==> src/rtl/operand_stage_pkg.sv <==
// Shared opcode encodings, instruction field positions and decode helpers
// for the operand_stage pipeline slice.
package operand_stage_pkg;

  localparam int unsigned OPC_MSB = 15;
  localparam int unsigned OPC_LSB = 12;
  localparam int unsigned RD_MSB  = 11;
  localparam int unsigned RD_LSB  = 8;
  localparam int unsigned RS1_MSB = 7;
  localparam int unsigned RS1_LSB = 4;
  localparam int unsigned RS2_MSB = 3;
  localparam int unsigned RS2_LSB = 0;
  localparam int unsigned IMM_MSB = 3;
  localparam int unsigned IMM_LSB = 0;

  typedef enum logic [3:0] {
    OP_ADD  = 4'h0,
    OP_SUB  = 4'h1,
    OP_AND  = 4'h2,
    OP_OR   = 4'h3,
    OP_XOR  = 4'h4,
    OP_ADDC = 4'h5,
    OP_SUBC = 4'h6,
    OP_ADDI = 4'h7,
    OP_SUBI = 4'h8,
    OP_ANDI = 4'h9,
    OP_ORI  = 4'hA,
    OP_XORI = 4'hB
  } opcode_e;

  function automatic logic is_imm_op(input logic [3:0] opc);
    return (opc == OP_ADDI) || (opc == OP_SUBI) || (opc == OP_ANDI) ||
           (opc == OP_ORI)  || (opc == OP_XORI);
  endfunction

  function automatic logic is_sext_op(input logic [3:0] opc);
    return (opc == OP_ADDI) || (opc == OP_SUBI);
  endfunction

  function automatic logic uses_carry_op(input logic [3:0] opc);
    return (opc == OP_ADDC) || (opc == OP_SUBC);
  endfunction

endpackage

==> src/rtl/operand_stage_regfile_2r1w.sv <==
// Register file with two asynchronous read ports and one synchronous write
// port; r0 reads as zero and ignores writes.
module regfile_2r1w #(
  parameter int unsigned DATA_W = 16,
  parameter int unsigned AW     = 4
) (
  input  logic              clk,
  input  logic              rst_n,
  input  logic [AW-1:0]     ra1,
  output logic [DATA_W-1:0] rd1,
  input  logic [AW-1:0]     ra2,
  output logic [DATA_W-1:0] rd2,
  input  logic              we,
  input  logic [AW-1:0]     wa,
  input  logic [DATA_W-1:0] wd
);

  logic [DATA_W-1:0] mem_q [2**AW];

  always_ff @(posedge clk or negedge rst_n) begin
    if (!rst_n) begin
      for (int unsigned i = 0; i < 2**AW; i++) mem_q[i] <= '0;
    end else if (we && (wa != '0)) begin
      mem_q[wa] <= wd;
    end
  end

  assign rd1 = (ra1 == '0) ? '0 : mem_q[ra1];
  assign rd2 = (ra2 == '0) ? '0 : mem_q[ra2];

endmodule

==> src/rtl/operand_stage.sv <==
// Decode/operand-fetch stage: register read with writeback bypass, carry
// flag ownership, and a valid/ready operand register with hold refresh.
module operand_stage
  import operand_stage_pkg::*;
#(
  parameter int unsigned DATA_W = 16,
  parameter int unsigned REG_AW = 4
) (
  input  logic              clk,
  input  logic              rst_n,
  input  logic              in_valid,
  output logic              in_ready,
  input  logic [15:0]       in_instr,
  input  logic              flush,
  output logic              out_valid,
  input  logic              out_ready,
  output logic [3:0]        out_opcode,
  output logic [DATA_W-1:0] out_operand1,
  output logic [DATA_W-1:0] out_operand2,
  output logic              out_carry_in,
  output logic [REG_AW-1:0] out_rd,
  input  logic              wb_en,
  input  logic [REG_AW-1:0] wb_rd,
  input  logic [DATA_W-1:0] wb_data,
  input  logic              wb_carry_en,
  input  logic              wb_carry
);

  logic [3:0]        opc;
  logic [REG_AW-1:0] rd, rs1, rs2;
  logic [3:0]        imm;
  logic [DATA_W-1:0] rf_rd1, rf_rd2, src1, src2, imm_ext, op2;
  logic              imm_op, cin, carry_now, load;

  logic              valid_q, valid_d;
  logic [3:0]        opcode_q, opcode_d;
  logic [DATA_W-1:0] op1_q, op1_d, op2_q, op2_d;
  logic              cin_q, cin_d;
  logic [REG_AW-1:0] rd_q, rd_d, hrs1_q, hrs1_d, hrs2_q, hrs2_d;
  logic              himm_q, himm_d;
  logic              carry_q;

  assign opc = in_instr[OPC_MSB:OPC_LSB];
  assign rd  = in_instr[RD_MSB:RD_LSB];
  assign rs1 = in_instr[RS1_MSB:RS1_LSB];
  assign rs2 = in_instr[RS2_MSB:RS2_LSB];
  assign imm = in_instr[IMM_MSB:IMM_LSB];

  regfile_2r1w #(.DATA_W(DATA_W), .AW(REG_AW)) u_rf (
    .clk   (clk),
    .rst_n (rst_n),
    .ra1   (rs1),
    .rd1   (rf_rd1),
    .ra2   (rs2),
    .rd2   (rf_rd2),
    .we    (wb_en),
    .wa    (wb_rd),
    .wd    (wb_data)
  );

  // The regfile already zeroes r0, so the bypass only needs the rs != 0 guard.
  assign src1      = (wb_en && (wb_rd == rs1) && (rs1 != '0)) ? wb_data : rf_rd1;
  assign src2      = (wb_en && (wb_rd == rs2) && (rs2 != '0)) ? wb_data : rf_rd2;
  assign imm_op    = is_imm_op(opc);
  assign imm_ext   = is_sext_op(opc) ? {{(DATA_W-4){imm[3]}}, imm}
                                     : {{(DATA_W-4){1'b0}}, imm};
  assign op2       = imm_op ? imm_ext : src2;
  assign carry_now = wb_carry_en ? wb_carry : carry_q;
  assign cin       = uses_carry_op(opc) ? carry_now : 1'b0;

  assign in_ready  = !valid_q || out_ready;
  assign load      = in_valid && in_ready && !flush;

  always_comb begin
    valid_d  = valid_q;
    opcode_d = opcode_q;
    op1_d    = op1_q;
    op2_d    = op2_q;
    cin_d    = cin_q;
    rd_d     = rd_q;
    hrs1_d   = hrs1_q;
    hrs2_d   = hrs2_q;
    himm_d   = himm_q;
    if (flush) begin
      valid_d = 1'b0;
    end else if (load) begin
      valid_d  = 1'b1;
      opcode_d = opc;
      op1_d    = src1;
      op2_d    = op2;
      cin_d    = cin;
      rd_d     = rd;
      hrs1_d   = rs1;
      hrs2_d   = rs2;
      himm_d   = imm_op;
    end else if (in_ready) begin
      valid_d = 1'b0;
    end else begin
      // Stalled: keep the held operands coherent with commits happening now.
      if (wb_en && (wb_rd != '0) && (wb_rd == hrs1_q)) op1_d = wb_data;
      if (wb_en && (wb_rd != '0) && (wb_rd == hrs2_q) && !himm_q) op2_d = wb_data;
      if (wb_carry_en && uses_carry_op(opcode_q)) cin_d = wb_carry;
    end
  end

  always_ff @(posedge clk or negedge rst_n) begin
    if (!rst_n) begin
      valid_q  <= 1'b0;
      opcode_q <= '0;
      op1_q    <= '0;
      op2_q    <= '0;
      cin_q    <= 1'b0;
      rd_q     <= '0;
      hrs1_q   <= '0;
      hrs2_q   <= '0;
      himm_q   <= 1'b0;
      carry_q  <= 1'b0;
    end else begin
      valid_q  <= valid_d;
      opcode_q <= opcode_d;
      op1_q    <= op1_d;
      op2_q    <= op2_d;
      cin_q    <= cin_d;
      rd_q     <= rd_d;
      hrs1_q   <= hrs1_d;
      hrs2_q   <= hrs2_d;
      himm_q   <= himm_d;
      if (wb_carry_en) carry_q <= wb_carry;
    end
  end

  assign out_valid    = valid_q;
  assign out_opcode   = opcode_q;
  assign out_operand1 = op1_q;
  assign out_operand2 = op2_q;
  assign out_carry_in = cin_q;
  assign out_rd       = rd_q;

endmodule

==> config.mk <==
export PLATFORM = ihp-sg13g2
export DESIGN_NAME = operand_stage
export DESIGN_NICKNAME = d
export VERILOG_FILES = /design/src/rtl/operand_stage_pkg.sv /design/src/rtl/operand_stage_regfile_2r1w.sv /design/src/rtl/operand_stage.sv
export SDC_FILE = /design/constraint.sdc
export NUM_CORES = 1
export LEC_CHECK = 0
export BUFFER_PORTS_ARGS = -buffer_cell sg13g2_buf_2
export CORE_MARGIN = 20
export CORE_UTILIZATION = 63
export CTS_BUF_LIST = sg13g2_buf_4 sg13g2_buf_8
export CTS_CLUSTER_DIAMETER = 100
export CTS_CLUSTER_SIZE = 5
export DETAILED_ROUTE_END_ITERATION = 8
export GPL_TIMING_DRIVEN = 0
export MAX_ROUTING_LAYER = Metal4
export PLACE_DENSITY = 0.85
export SLEW_MARGIN = 20
export SYNTH_ARGS = -nofsm -noshare
export SYNTH_HDL_FRONTEND = slang
export SYNTH_SLANG_ARGS = --single-unit
==> constraint.sdc <==
create_clock -name clk -period 3.2 [get_ports clk]
set_input_delay 0.48 -clock clk [delete_from_list [all_inputs] [get_ports clk]]
set_output_delay 0.48 -clock clk [all_outputs]
set_load 0.005 [all_outputs]
# Word-level counts from Yosys, hierarchy flattened
# Index checks and enable logic that the tools add are counted.
[op_classes] addsub=0 mul=0 n_div=0 n_lt_le_gt_ge=4 eq_ne=14 shifts=0 mux=29 n_bitwise=4 n_reduce_logical=35
[op_table] operator="16-bit 2-to-1 mux" n=17
[op_table] operator="256-bit bitwise mux" n=1
[op_table] operator="16-bit binary-select mux with 4-bit select" n=2
[op_table] operator="16-bit demux with 4-bit select" n=1
[op_table] operator="4-bit by 3-bit equality test with 1-bit output, second input constant" n=5
[op_table] operator="4-bit equality test" n=4
[op_table] operator="4-bit equality test, second input constant" n=4
[op_table] operator="5-bit >= comparator, second input constant" n=3
[op_table] operator="4-bit inverter with 5-bit output" n=3
[op_table] operator="1-bit logical AND" n=12
[op_table] operator="4-bit nonzero test" n=3
[op_table] operator="3-bit AND reduction" n=3
[op_table] operator="4-bit zero test" n=2
[op_table] operator="1-bit 2-to-1 mux" n=8
[op_table] operator="1-bit logical OR" n=7
[op_table] operator="2-bit nonzero test" n=3
[op_table] operator="5-bit by 1-bit < comparator with 1-bit output, second input constant" n=1
[op_table] operator="1-bit zero test" n=3
[op_table] operator="3-bit nonzero test" n=1
[op_table] operator="2-bit by 1-bit inequality test with 1-bit output, second input constant" n=1
[op_table] operator="2-bit AND reduction" n=1
[op_table] operator="1-bit inverter" n=1
[totals] regBits=308 latchBits=0 ram_bits=0 romBits=0 input_bits=44 out_inout_bits=43 word_cells=112 n_memories=0

# Depth between registers and ports, before layout
# Gate-level depths: netlist of the first run.
[depth] word_depth=8 ltp_mapped=11 depth_no_buf=7

# Hierarchy
# Synthesis of the first run repeated with hierarchy kept, for this count alone.
[hier_totals] hier_cells=1147 hier_area_um2=29053.4
[modules_own_cells] mod="regfile_2r1w" n_inst=1 cells_per_inst=873 area_each_um2=24227.7 seq_area_each_um2=11757.3
[modules_own_cells] mod="operand_stage" n_inst=1 cells_per_inst=274 area_each_um2=4825.7 seq_area_each_um2=2547.4

# Worst setup path before layout of the first run
# OpenSTA, ideal clock, no wires.
[synth_path] path_type="in2reg" from="input port wb_rd[2]" to="register op1_q[10] (netlist: out_operand1[10])" setup_ps=119 arrival_time_ps=1438 required_time_ps=3081 setup_slack_ps=1643 stages=10 n_path_buf=4 cell_sequence="buf_8 -> buf_8 -> nor3_1 -> nor3_1 -> a21o_1 -> a21oi_1 -> buf_4 -> buf_8 -> mux2_1 -> a21o_1"
[synth_between] elab_chain_cells=5 word_cells_on_any_way=11 classes_between="eq/ne (2); mux (2); reduce/logical (7)"
[synth_lines] item="from (decl)" line_no="operand_stage.sv:23" text="input logic [REG_AW-1:0] wb_rd,"
[synth_lines] item="4-bit equality test or 4-bit nonzero test (tied branches)" line_no="operand_stage.sv:62, operand_stage.sv:100"
[synth_lines] item="1-bit logical AND, on equally long branches (2 in series)" line_no="operand_stage.sv:62, operand_stage.sv:100"
[synth_lines] item="16-bit 2-to-1 mux or 2-bit nonzero test (tied branches)"
[synth_lines] item="16-bit 2-to-1 mux or 3-bit AND reduction (tied branches)"
[synth_lines] item="to (signal assigned)" line_no="operand_stage.sv:121" text="op1_q <= op1_d;"
[synth_lines] item="to (decl)" line_no="operand_stage.sv:37" text="logic [DATA_W-1:0] op1_q, op1_d, op2_q, op2_d;"
# Several ways; a longest one is shown, not always the timed one.
# A chain may end at the register's enable or synchronous reset.

# Worst setup path in the final report of the first run
[layout_path] from="input port in_instr[0]" to="register op2_q[3] (netlist: out_operand2[3])"
[layout_between] elab_chain_cells=8 word_cells_on_any_way=13 classes_between="eq/ne (1); mux (7); bitwise (1); reduce/logical (4)"
[layout_lines] item="from (decl)" line_no="operand_stage.sv:13" text="input logic [15:0] in_instr,"
[layout_lines] item="4-bit inverter with 5-bit output (not written as such)" line_no="operand_stage_regfile_2r1w.sv:29" text="assign rd2 = (ra2 == '0) ? '0 : mem_q[ra2];"
[layout_lines] item="16-bit binary-select mux with 4-bit select" line_no="operand_stage_regfile_2r1w.sv:29"
[layout_lines] item="16-bit 2-to-1 mux (not written as such) (2 in series)" line_no="operand_stage_regfile_2r1w.sv:29"
[layout_lines] item="16-bit 2-to-1 mux" line_no="operand_stage_regfile_2r1w.sv:29"
[layout_lines] item="16-bit 2-to-1 mux (*)" line_no="operand_stage.sv:63" text="assign src2 = (wb_en && (wb_rd == rs2) && (rs2 != '0)) ? wb_data : rf_rd2;"
[layout_lines] item="16-bit 2-to-1 mux (*)" line_no="operand_stage.sv:67" text="assign op2 = imm_op ? imm_ext : src2;"
[layout_lines] item="16-bit 2-to-1 mux (*)" line_no="operand_stage.sv:86" text="end else if (load) begin"
[layout_lines] item="to (signal assigned)" line_no="operand_stage.sv:122" text="op2_q <= op2_d;"
[layout_lines] item="to (decl)" line_no="operand_stage.sv:37"
# Every way passes the cells marked *; elsewhere a longest branch is shown, timed or not. The select of a mux whose other input is x is not followed.

==> metrics.txt, run 1 <==
Max Cap Viol=0; detailed-route via count=about 12000; setup tns final=0 ns; detailed-route DRC error count=0; static leakage power=1.08 uW; largest fanout on the critical path=8; Crit. End Element=register; first-pass GRT wire length=just over 100 mm; Worst-path clk slew=~0.030 ns; Area Growth Syn to Fin=12.1%; share of cells above drive strength 1=16.8%; unique cell type count in the Yosys netlist=35; most common cell after layout, fill and taps aside=mux2_1; Finished Layout Cells=between 1500 and 2000; Power Density=roughly 340 nW/um^2; Metal4 WL=6.73 mm; Clk pwr share=26.8%; Cell Int Power=8850 uW; die width=between 200 and 300 um; die area=65600 um^2; Comb pwr share=between 10% and 20%; CTS Buf Count=76; area fraction of the dominant cell type after synthesis=just under 50%; drt pass-1 iters=5; nets@finish=~1600; post-synthesis register bit count=between 200 and 300; # Post-CTS Setup Buffers=0; CP required=3.39 ns; Final Setup Violations=0; # H-tree levels=4; crit-path most repeated cell=buf_1; initial antenna violation count=0; Hold Path Class=reg -> reg; CTS tree=built; Hold Slack=approximately 0.29 ns; critical-path cell list=buf_2, buf_8, buf_1, buf_4, buf_1, buf_8, buf_1, mux2_1, a22oi_1, nand4_1, nand2_1, a221oi_1; final core occ=~72%; top cell type by total area after synthesis=dfrbpq_1; Slew HR=around 76%; number of I/O port buffers=just under 60; fin. max-slew vios=0; vias in the first global route=~12000; Die Y-Extent=256 um; syn_nets=approximately 1300; post-layout min period=between 2 and 3 ns; worst vdd ir=between 6 and 7 mV; max-fanout violation count=1; final worst-path cycle share=a little over 80%; Arrival @ worst endpoint=2.80 ns; Reg power frac=57.6%; Worst path max stage delay=between 0.3 and 0.4 ns; hpwl dp=54.1 mm; Via density=~7.9; Routed Metal2 length=33.3 mm; largest net degree at the start of global routing=17; RSZ-0062 raised after global routing=false; clock insertion delay at the later pin of the skew report=around 0.33 ns; Setup Skew=between 0.006 and 0.007 ns; core area=approximately 46000 um^2; failing checks=fanout limit; Switching Fraction=around 20%; starting density of the core=64.5%; diodes inserted=0; type of origin of the critical path=input port; all-layer global routing usage=19.7%; syn_area_per_cell=approximately 23 um^2; placed cells=around 1500; Mapped Area=approximately 29000 um^2; crit path kind=in -> reg; Final Hold Fails=0; Slowest-stage cell, CP=buf_1; post-route setup slack=0.595 ns; DRT antenna net count=0; internal reg-to-reg setup slack=1.47 ns; worst slack at placement=about 0.32 ns; DR WL Metal3=31.0 mm; switching power=around 2200 uW; gr ovfl total=0; clock root cell=buf_8; Initial DRC Count=approximately 1100; Top Ports=87; status=finished, violations left; Post-CTS Resized=0; Synth Warn #=1; gpl congestion=0.618; # rows=56; worst slew pin tran=approximately 0.60 ns; fillers=around 1700; final WL=71.1 mm; tap cells=0; Max Clock Freq=around 0.38 GHz; clock buffer depth=3; Avg WL per Cell=45.8 um; clk sinks=292; largest cells by area after synthesis=dfrbpq_1 (49%), mux2_1 (21%), mux4_1 (12%); hold_buf cts=0; cell count after synthesis=about 1300; share of the yosys chip area belonging to registers=48.6%; most frequent cells in the layout=mux2_1 (333), dfrbpq_1 (292), buf_1 (191)
[Yosys cell counts (all sizes together)]
cell type,number
and2,23
mux4,94
nor2b,4
buf,153
nand2,49
nor4,3
nor3,14
xor2,6
a21oi,37
nand4,15
or4,1
xnor2,9
or3,1
a221oi,1
dfrbpq,292
a21o,20
inv,22
nand3,35
and3,2
nor2,44
nand2b,7
o21ai,41
and4,1
mux2,333
or2,2
nand3b,2
a22oi,48
[worst paths after layout]
check                                      startpoint                          end  cells after the start
worst min register to register  hrs2_q[0]$_DFFE_PN0P_        hrs2_q[0]$_DFFE_PN0P_                      2
min in group asynchronous                       rst_n   u_rf.mem_q[32]$_DFFE_PN0P_                      3
worst max-delay path                      in_instr[0]  out_operand2[3]$_DFFE_PN0P_                     12
max in group asynchronous                       rst_n   u_rf.mem_q[87]$_DFFE_PN0P_                      6
worst max register to register  out_valid$_DFFE_PN0P_  out_operand1[6]$_DFFE_PN0P_                     11
worst min-delay path            hrs2_q[0]$_DFFE_PN0P_        hrs2_q[0]$_DFFE_PN0P_                      2
[cells by family after synthesis]
logic type | count (synthesis) | synth area share (%)
multiplexers | 427 | 32.7
buffers and inverters | 175 | 6.88
flip-flops | 292 | 48.6
XOR/XNOR | 15 | 0.740
AO/OA/AOI/OAI | 147 | 5.11
AND/OR/NAND/NOR | 203 | 5.93
[registers in the layout (all words and copies together) (netlist names), 4 cells and up]
| register | cells |
|---|---|
| u_rf.mem_q | 240 |
| out_operand1 | 16 |
| out_rd | 4 |
| out_operand2 | 16 |
| out_opcode | 4 |
| hrs1_q | 4 |
| hrs2_q | 4 |
[cell type report]
type                    instances  area, um^2  area share [%]
flip-flops and latches        292       14300            43.4
plain buffers                 153        1900            5.75
inverters                      22         125           0.380
clock buffers                  82        1930            5.86
repair buffers                210        1630            4.95
multi-input cells             792       13100            39.7
[stage by stage]
step | instance area, um^2 | power, uW
after global placement | 30000 | 7990
after floorplan | 29400 | 7450
after CTS | 33000 | 11000
after detailed placement | 31000 | 8080
after global routing | 33000 | 11400
final | 33000 | 11100
[power groups by stage]
stage	clock network, uW	registers, uW	logic [uW]
after floorplan	0	6260	1180
after global placement	0	6430	1560
after detailed placement	0	6400	1680
after CTS	2930	6380	1700
after global routing	3090	6450	1830
final	2980	6400	1730
[per-layer routing]
metal / GRT usage (%) / vias up / part of all wire [%]
Metal2: 34.9 / 6004 / 47
Metal1: - / 5551 / -
Metal4: 1.77 / 0 / 9.5
Metal5: - / - / 0
Metal3: 21.7 / 740 / 44
[critical path: cells and delay by family]
| family | cells | cell delay [ns] |
|---|---|---|
| AO/OA/AOI/OAI | 2 | 0.21 |
| multiplexers | 1 | 0.25 |
| AND/OR/NAND/NOR | 2 | 0.27 |
| buffers and inverters | 7 | 1.56 |
(Power assumes the default switching activity.)
==> run 2: changes to the inputs <==
ABC_AREA = 1   (was unset)
CORE_UTILIZATION = 56   (was 63)
PLACE_DENSITY = 0.79   (was 0.85)
clock period = 2.1 ns   (was 3.2 ns; I/O delays follow)
==> metrics.txt, run 2 <==
status=finished, violations left (unchanged); failing checks=fanout limit, setup timing (was fanout limit); leading cell types by count after synthesis=nand2_1 (566), o21ai_1 (399), dfrbpq_1 (292) (was mux2_1 (333), dfrbpq_1 (292), mux4_1 (94)); tap cells=0 (unchanged); Critical R2R Capture=out_operand2[7]$_DFFE_PN0P_ (was out_operand1[6]$_DFFE_PN0P_); Hold Path Class=in -> reg (was reg -> reg); DRT antenna net count=0 (unchanged); nets@finish=2683 (was 1591); syn_nets=2316 (was 1303); Reg area=14300 um^2 (unchanged); Synth Warn #=1 (unchanged); die width=275 um (was 256 um); detailed-route via count=19154 (was 12295); CTS tree=built (unchanged); worst slew pin tran=0.516 ns (was 0.598 ns); Via density=7.25 (was 7.93); first-pass GRT wire length=141 mm (was 103 mm); max FFs per register=240 (unchanged); clock insertion delay at the later pin of the skew report=0.34 ns (was 0.33 ns); max-fanout violation count=1 (unchanged); Min-Delay Path Depth=2 (unchanged); Worst-path clk slew=0.03 ns (about the same); crit path kind=in -> reg (unchanged); Mapped Area=31000 um^2 (was 29400 um^2); Finished Cell Area=35200 um^2 (was 33000 um^2); drt pass-1 iters=7 (was 5); post-route setup slack=-0.0519 ns (was 0.595 ns); unique cell type count in the Yosys netlist=31 (was 35); post-synthesis register bit count=292 (unchanged); clock root cell=buf_8 (unchanged); R2R depth=12 (was 11); clk sinks=292 (unchanged); all-layer global routing usage=22.8% (was 19.7%); gpl congestion=0.746 (was 0.618); placed cells=2561 (was 1469); cell count after synthesis=2272 (was 1259); Crit. End Element=register (unchanged); post-layout min period=roughly 2.2 ns; largest cells by area after synthesis=dfrbpq_1 (46%), nand2_1 (13%), o21ai_1 (12%) (was dfrbpq_1 (49%), mux2_1 (21%), mux4_1 (12%)); static leakage power=1.41 uW (was 1.08 uW); Finished Layout Cells=2643 (was 1551); type of origin of the critical path=input port (unchanged); # H-tree levels=4 (unchanged); detailed-route DRC error count=0 (unchanged); Setup Skew=0.0138 ns (was 0.00694 ns); Placed Area=33300 um^2 (was 31000 um^2); # rows=61 (was 56); Arrival @ worst endpoint=2.36 ns (was 2.80 ns); Final Hold Fails=0 (unchanged); Die Y-Extent=275 um (was 256 um); internal reg-to-reg setup slack=0.50 ns (was 1.47 ns); share of the yosys chip area belonging to registers=46.1% (was 48.6%); Hold EP=out_rd[1]$_DFFE_PN0P_ (was hrs2_q[0]$_DFFE_PN0P_); gr ovfl total=0 (unchanged); hpwl dp=77.7 mm (was 54.1 mm); final WL=98.5 mm (was 71.1 mm); FF-to-FF Start=out_valid$_DFFE_PN0P_ (unchanged); number of I/O port buffers=72 (was 59); top cell type by total area after synthesis=dfrbpq_1 (unchanged); CP required=2.31 ns (was 3.39 ns); Power Density=473 nW/um^2 (was 336 nW/um^2); fillers=2775 (was 1740); diodes inserted=0 (unchanged); area fraction of the dominant cell type after synthesis=46.1% (was 48.6%); Max Cap Viol=0 (unchanged); Initial DRC Count=2335 (was 1121); Slew HR=79.4% (was 76.1%); RSZ-0062 raised after global routing=false (unchanged); most common cell after layout, fill and taps aside=nand2_1 (was mux2_1); largest fanout on the critical path=8 (unchanged); hold_buf cts=0 (unchanged); worst slack at placement=-0.261 ns (was 0.321 ns); share of cells above drive strength 1=13.2% (was 16.8%); starting density of the core=57.2% (was 64.5%); core area=54200 um^2 (was 45600 um^2); die area=75800 um^2 (was 65600 um^2); syn_area_per_cell=13.7 um^2 (was 23.4 um^2); vias in the first global route=17825 (was 12296); worst hold path startpoint=in_instr[9] (was hrs2_q[0]$_DFFE_PN0P_); most frequent cells in the layout=nand2_1 (565), o21ai_1 (399), dfrbpq_1 (292) (was mux2_1 (333), dfrbpq_1 (292), buf_1 (191)); initial antenna violation count=0 (unchanged); worst vdd ir=14.7 mV (was 6.58 mV); setup tns final=-0.0519 ns (was 0 ns); Max Clock Freq=between 0.4 and 0.5 GHz; fin. max-slew vios=0 (unchanged); clock buffer depth=3 (unchanged); Area Growth Syn to Fin=13.5% (was 12.1%); Avg WL per Cell=37.3 um (was 45.8 um); Final Setup Violations=1 (was 0); Top Ports=87 (unchanged); CTS Buf Count=76 (unchanged); Largest Register=u_rf.mem_q (unchanged); final core occ=64.9% (was 72.3%); largest net degree at the start of global routing=17 (unchanged); count leader, synth=nand2_1 (was mux2_1); final worst-path cycle share=102%; multi-input logic area=13700 um^2 (was 13100 um^2); Top FF cell, synth=dfrbpq_1 (unchanged)
## run 2: metrics by stage
step | power (uW) | hold WS, ns
2_1_floorplan | 10800 | 0.268
3_3_place_gp | 11800 | 0.278
3_5_place_dp | 11900 | 0.281
4_1_cts | 16400 | 0.171
5_1_grt | 17000 | 0.148
6_report | 16600 | 0.191
## run 2: layer usage
| metal | up-vias | GRT usage, % | routed length, um |
|---|---|---|---|
| Metal3 | 1882 | 26.4 | 44400 |
| Metal2 | 8861 | 38.0 | 38500 |
| Metal4 | 0 | 2.84 | 15600 |
| Metal1 | 8411 | - | - |
| Metal5 | - | - | 0 |
## run 2: worst max-delay path, stage by stage
cell     delay [ns]
buf_4          0.10
inv_1          0.07
buf_2          0.11
buf_1          0.21
buf_2          0.20
buf_2          0.17
buf_2          0.12
buf_1          0.22
a21oi_1        0.10
o21ai_1        0.43
nand2_2        0.15
nand2_1        0.08
a21oi_1        0.07
## run 2: final cells by class
| type | instances | area share (%) |
|---|---|---|
| Inverter | 172 | 2.74 |
| Multi-Input combinational cell | 1604 | 39.0 |
| Sequential cell | 292 | 40.6 |
| Timing Repair Buffer | 289 | 6.34 |
| Clock buffer | 82 | 5.49 |
| Buffer | 204 | 5.84 |
## run 2: cells by family after synthesis
family / count (synthesis) / share of synthesized area, %
AND/OR/NAND/NOR: 903 / 23.0
XOR/XNOR: 7 / 0.327
flip-flops: 292 / 46.1
buffers and inverters: 376 / 9.73
AO/OA/AOI/OAI: 688 / 20.5
multiplexers: 6 / 0.351
## run 2: how the worst max path moves through the flow
stage                            from                            to  slack [ns]
final                     in_instr[5]  out_operand1[10]$_DFFE_PN0P_       -0.05
after global placement          rst_n  out_operand2[12]$_DFFE_PN0P_       -2.02
after floorplan           in_instr[0]  out_operand2[10]$_DFFE_PN0P_        0.71
after CTS                 in_instr[0]   out_operand2[1]$_DFFE_PN0P_        0.08
after global routing      in_instr[5]  out_operand1[10]$_DFFE_PN0P_       0.003
after detailed placement  in_instr[0]   out_operand2[1]$_DFFE_PN0P_       -0.26
## run 2: what timing repair did
action / 4_1_cts / 5_1_grt
endpoints found under the setup margin: 0 / 6
setup buffers: 0 / 0
gates resized for setup: 0 / 4
## run 2: power by group
part	switching (uW)	total (uW)	internal, uW
Clock	1730	4590	2860
Sequential	555	9510	8960
Combinational	1610	2530	925
==> run 3: changes to the inputs <==
PLACE_DENSITY = unset   (was 0.79)
PLACE_DENSITY_LB_ADDON = 0.2   (was unset)
==> metrics.txt, run 3 (same netlist as run 2, synthesis figures left out) <==
status=finished, violations left (unchanged); failing checks=DRC, fanout limit (was fanout limit, setup timing); vias in the first global route=17752 (was 17825); worst hold path startpoint=in_instr[11] (was in_instr[9]); worst slew pin tran=0.523 ns (was 0.516 ns); hold_buf cts=0 (unchanged); Avg WL per Cell=37.9 um (was 37.3 um); critical-path cell list=buf_4, inv_1, buf_2, buf_2, buf_2, buf_1, buf_2, buf_1, a21oi_1, o21ai_1, nand2_1, nand2_1, a21oi_1 (was buf_4, inv_1, buf_2, buf_1, buf_2, buf_2, buf_2, buf_1, a21oi_1, o21ai_1, nand2_2, nand2_1, a21oi_1); clock root cell=buf_8 (unchanged); clk sinks=292 (unchanged); Hold EP=out_rd[3]$_DFFE_PN0P_ (was out_rd[1]$_DFFE_PN0P_); worst vdd ir=14.9 mV (was 14.7 mV); die area=75800 um^2 (unchanged); Max Cap Viol=0 (unchanged); type of origin of the critical path=input port (unchanged); CTS Buf Count=76 (unchanged); largest fanout on the critical path=8 (unchanged); initial antenna violation count=0 (unchanged); crit path kind=in -> reg (unchanged); all-layer global routing usage=23.2% (was 22.8%); FF-to-FF Start=out_valid$_DFFE_PN0P_ (unchanged); die width=275 um (unchanged); RSZ-0062 raised after global routing=false (unchanged); Via density=7.23 (was 7.25); Reg area=14300 um^2 (unchanged); Setup Skew=0.00940 ns (was 0.0138 ns); Crit. End Element=register (unchanged); final worst-path cycle share=99.0% (was 102%); Largest Register=u_rf.mem_q (unchanged); hpwl dp=80.4 mm (was 77.7 mm); clock buffer depth=3 (unchanged); fin. max-slew vios=0 (unchanged); most frequent cells in the layout=nand2_1 (566), o21ai_1 (399), buf_1 (293) (was nand2_1 (565), o21ai_1 (399), dfrbpq_1 (292)); Die Y-Extent=275 um (unchanged); final WL=100 mm (was 98.5 mm); nets@finish=2686 (was 2683); CTS tree=built (unchanged); DRT antenna net count=0 (unchanged); clock insertion delay at the later pin of the skew report=0.34 ns (about the same); core area=54200 um^2 (unchanged); max FFs per register=240 (unchanged); diodes inserted=0 (unchanged); max-fanout violation count=1 (unchanged); post-layout min period=2.08 ns (was 2.15 ns); Hold Path Class=in -> reg (unchanged); Top Ports=87 (unchanged); tap cells=0 (unchanged); # rows=61 (unchanged); static leakage power=1.39 uW (was 1.41 uW); drt pass-1 iters=9 (was 7); Worst path max stage delay=0.30 ns (was 0.43 ns); gr ovfl total=0 (unchanged); Power Density=473 nW/um^2 (about the same); Min-Delay Path Depth=2 (unchanged); Critical R2R Capture=out_operand2[7]$_DFFE_PN0P_ (unchanged); R2R depth=12 (unchanged); Max Clock Freq=0.481 GHz (was 0.465 GHz); number of I/O port buffers=72 (unchanged); CP required=2.31 ns (about the same); crit-path most repeated cell=buf_2 (unchanged); largest net degree at the start of global routing=17 (unchanged); gpl congestion=0.786 (was 0.746); Initial DRC Count=2245 (was 2335); Slew HR=79.2% (was 79.4%); Post-CTS Resized=0 (unchanged); multi-input logic area=13700 um^2 (about the same); Worst-path clk slew=0.03 ns (about the same); starting density of the core=57.2% (unchanged); fillers=2839 (was 2775); most common cell after layout, fill and taps aside=nand2_1 (unchanged); detailed-route DRC error count=1 (was 0); internal reg-to-reg setup slack=0.55 ns (was 0.50 ns); share of cells above drive strength 1=13.1% (was 13.2%); first-pass GRT wire length=143 mm (was 141 mm); detailed-route via count=19124 (was 19154); Final Hold Fails=0 (unchanged); post-layout power=16700 uW (was 16600 uW); # H-tree levels=4 (unchanged); Slowest-stage cell, CP=o21ai_1 (unchanged); Area Growth Syn to Fin=13.5% (about the same); Arrival @ worst endpoint=2.29 ns (was 2.36 ns); Hold Slack=0.185 ns (was 0.191 ns); # Post-CTS Setup Buffers=0 (unchanged); Final Setup Violations=0 (was 1)
[run 3: changes by cell type in the layout (fill, tap and decap cells not counted), sizes merged]
| cell | previous run | this run |
|---|---|---|
| buf | 575 | 578 |
[run 3: critical path: cells and delay by family]
| family | cells | cell delay [ns] |
|---|---|---|
| buf+inv | 8 | 1.22 |
| compound gates | 3 | 0.50 |
| simple gates | 2 | 0.27 |
[run 3: routing by layer]
metal	global-route usage, %	routed length (um)	up-vias
Metal1	-	-	8403
Metal2	37.7	39300	8995
Metal3	27.9	46800	1726
Metal4	2.79	14100	0
Metal5	-	0	-
[run 3: area by class of cell]
class / count / area share (%)
Buffer: 204 / 5.83
Clock buffer: 82 / 5.49
Sequential cell: 292 / 40.6
Multi-Input combinational cell: 1604 / 38.9
Timing Repair Buffer: 292 / 6.40
Inverter: 172 / 2.74
[run 3: worst max-delay path by stage]
stage / endpoint / slack, ns / start
4_1_cts: out_operand1[11]$_DFFE_PN0P_ / 0.12 / in_instr[5]
3_3_place_gp: u_rf.mem_q[22]$_DFFE_PN0P_ / -2.07 / rst_n
2_1_floorplan: out_operand2[10]$_DFFE_PN0P_ / 0.71 / in_instr[0]
3_5_place_dp: out_operand1[11]$_DFFE_PN0P_ / -0.23 / in_instr[5]
5_1_grt: out_operand1[11]$_DFFE_PN0P_ / 0.03 / in_instr[5]
6_report: out_operand1[11]$_DFFE_PN0P_ / 0.02 / in_instr[5]
[run 3: where the power goes]
| group | switching [uW] | internal [uW] |
|---|---|---|
| logic | 1610 | 925 |
| clock network | 1740 | 2860 |
| registers | 565 | 8960 |
| total | 3910 | 12700 |
[run 3: stage by stage]
step / TNS, ns / worst slack [ns] / std cells / cell area [um^2] / utilization, %
after floorplan: 0 / 0.708 / 2272 / 31000 / -
after global placement: -547.15 / -2.07 / 2344 / 31700 / 58.4
final: 0 / 0.0220 / 2646 / 35200 / 64.9
after detailed placement: -3.47 / -0.229 / 2564 / 33300 / 61.4
after global routing: 0 / 0.0348 / 2646 / 35200 / 64.9
after CTS: 0 / 0.119 / 2646 / 35200 / 64.9
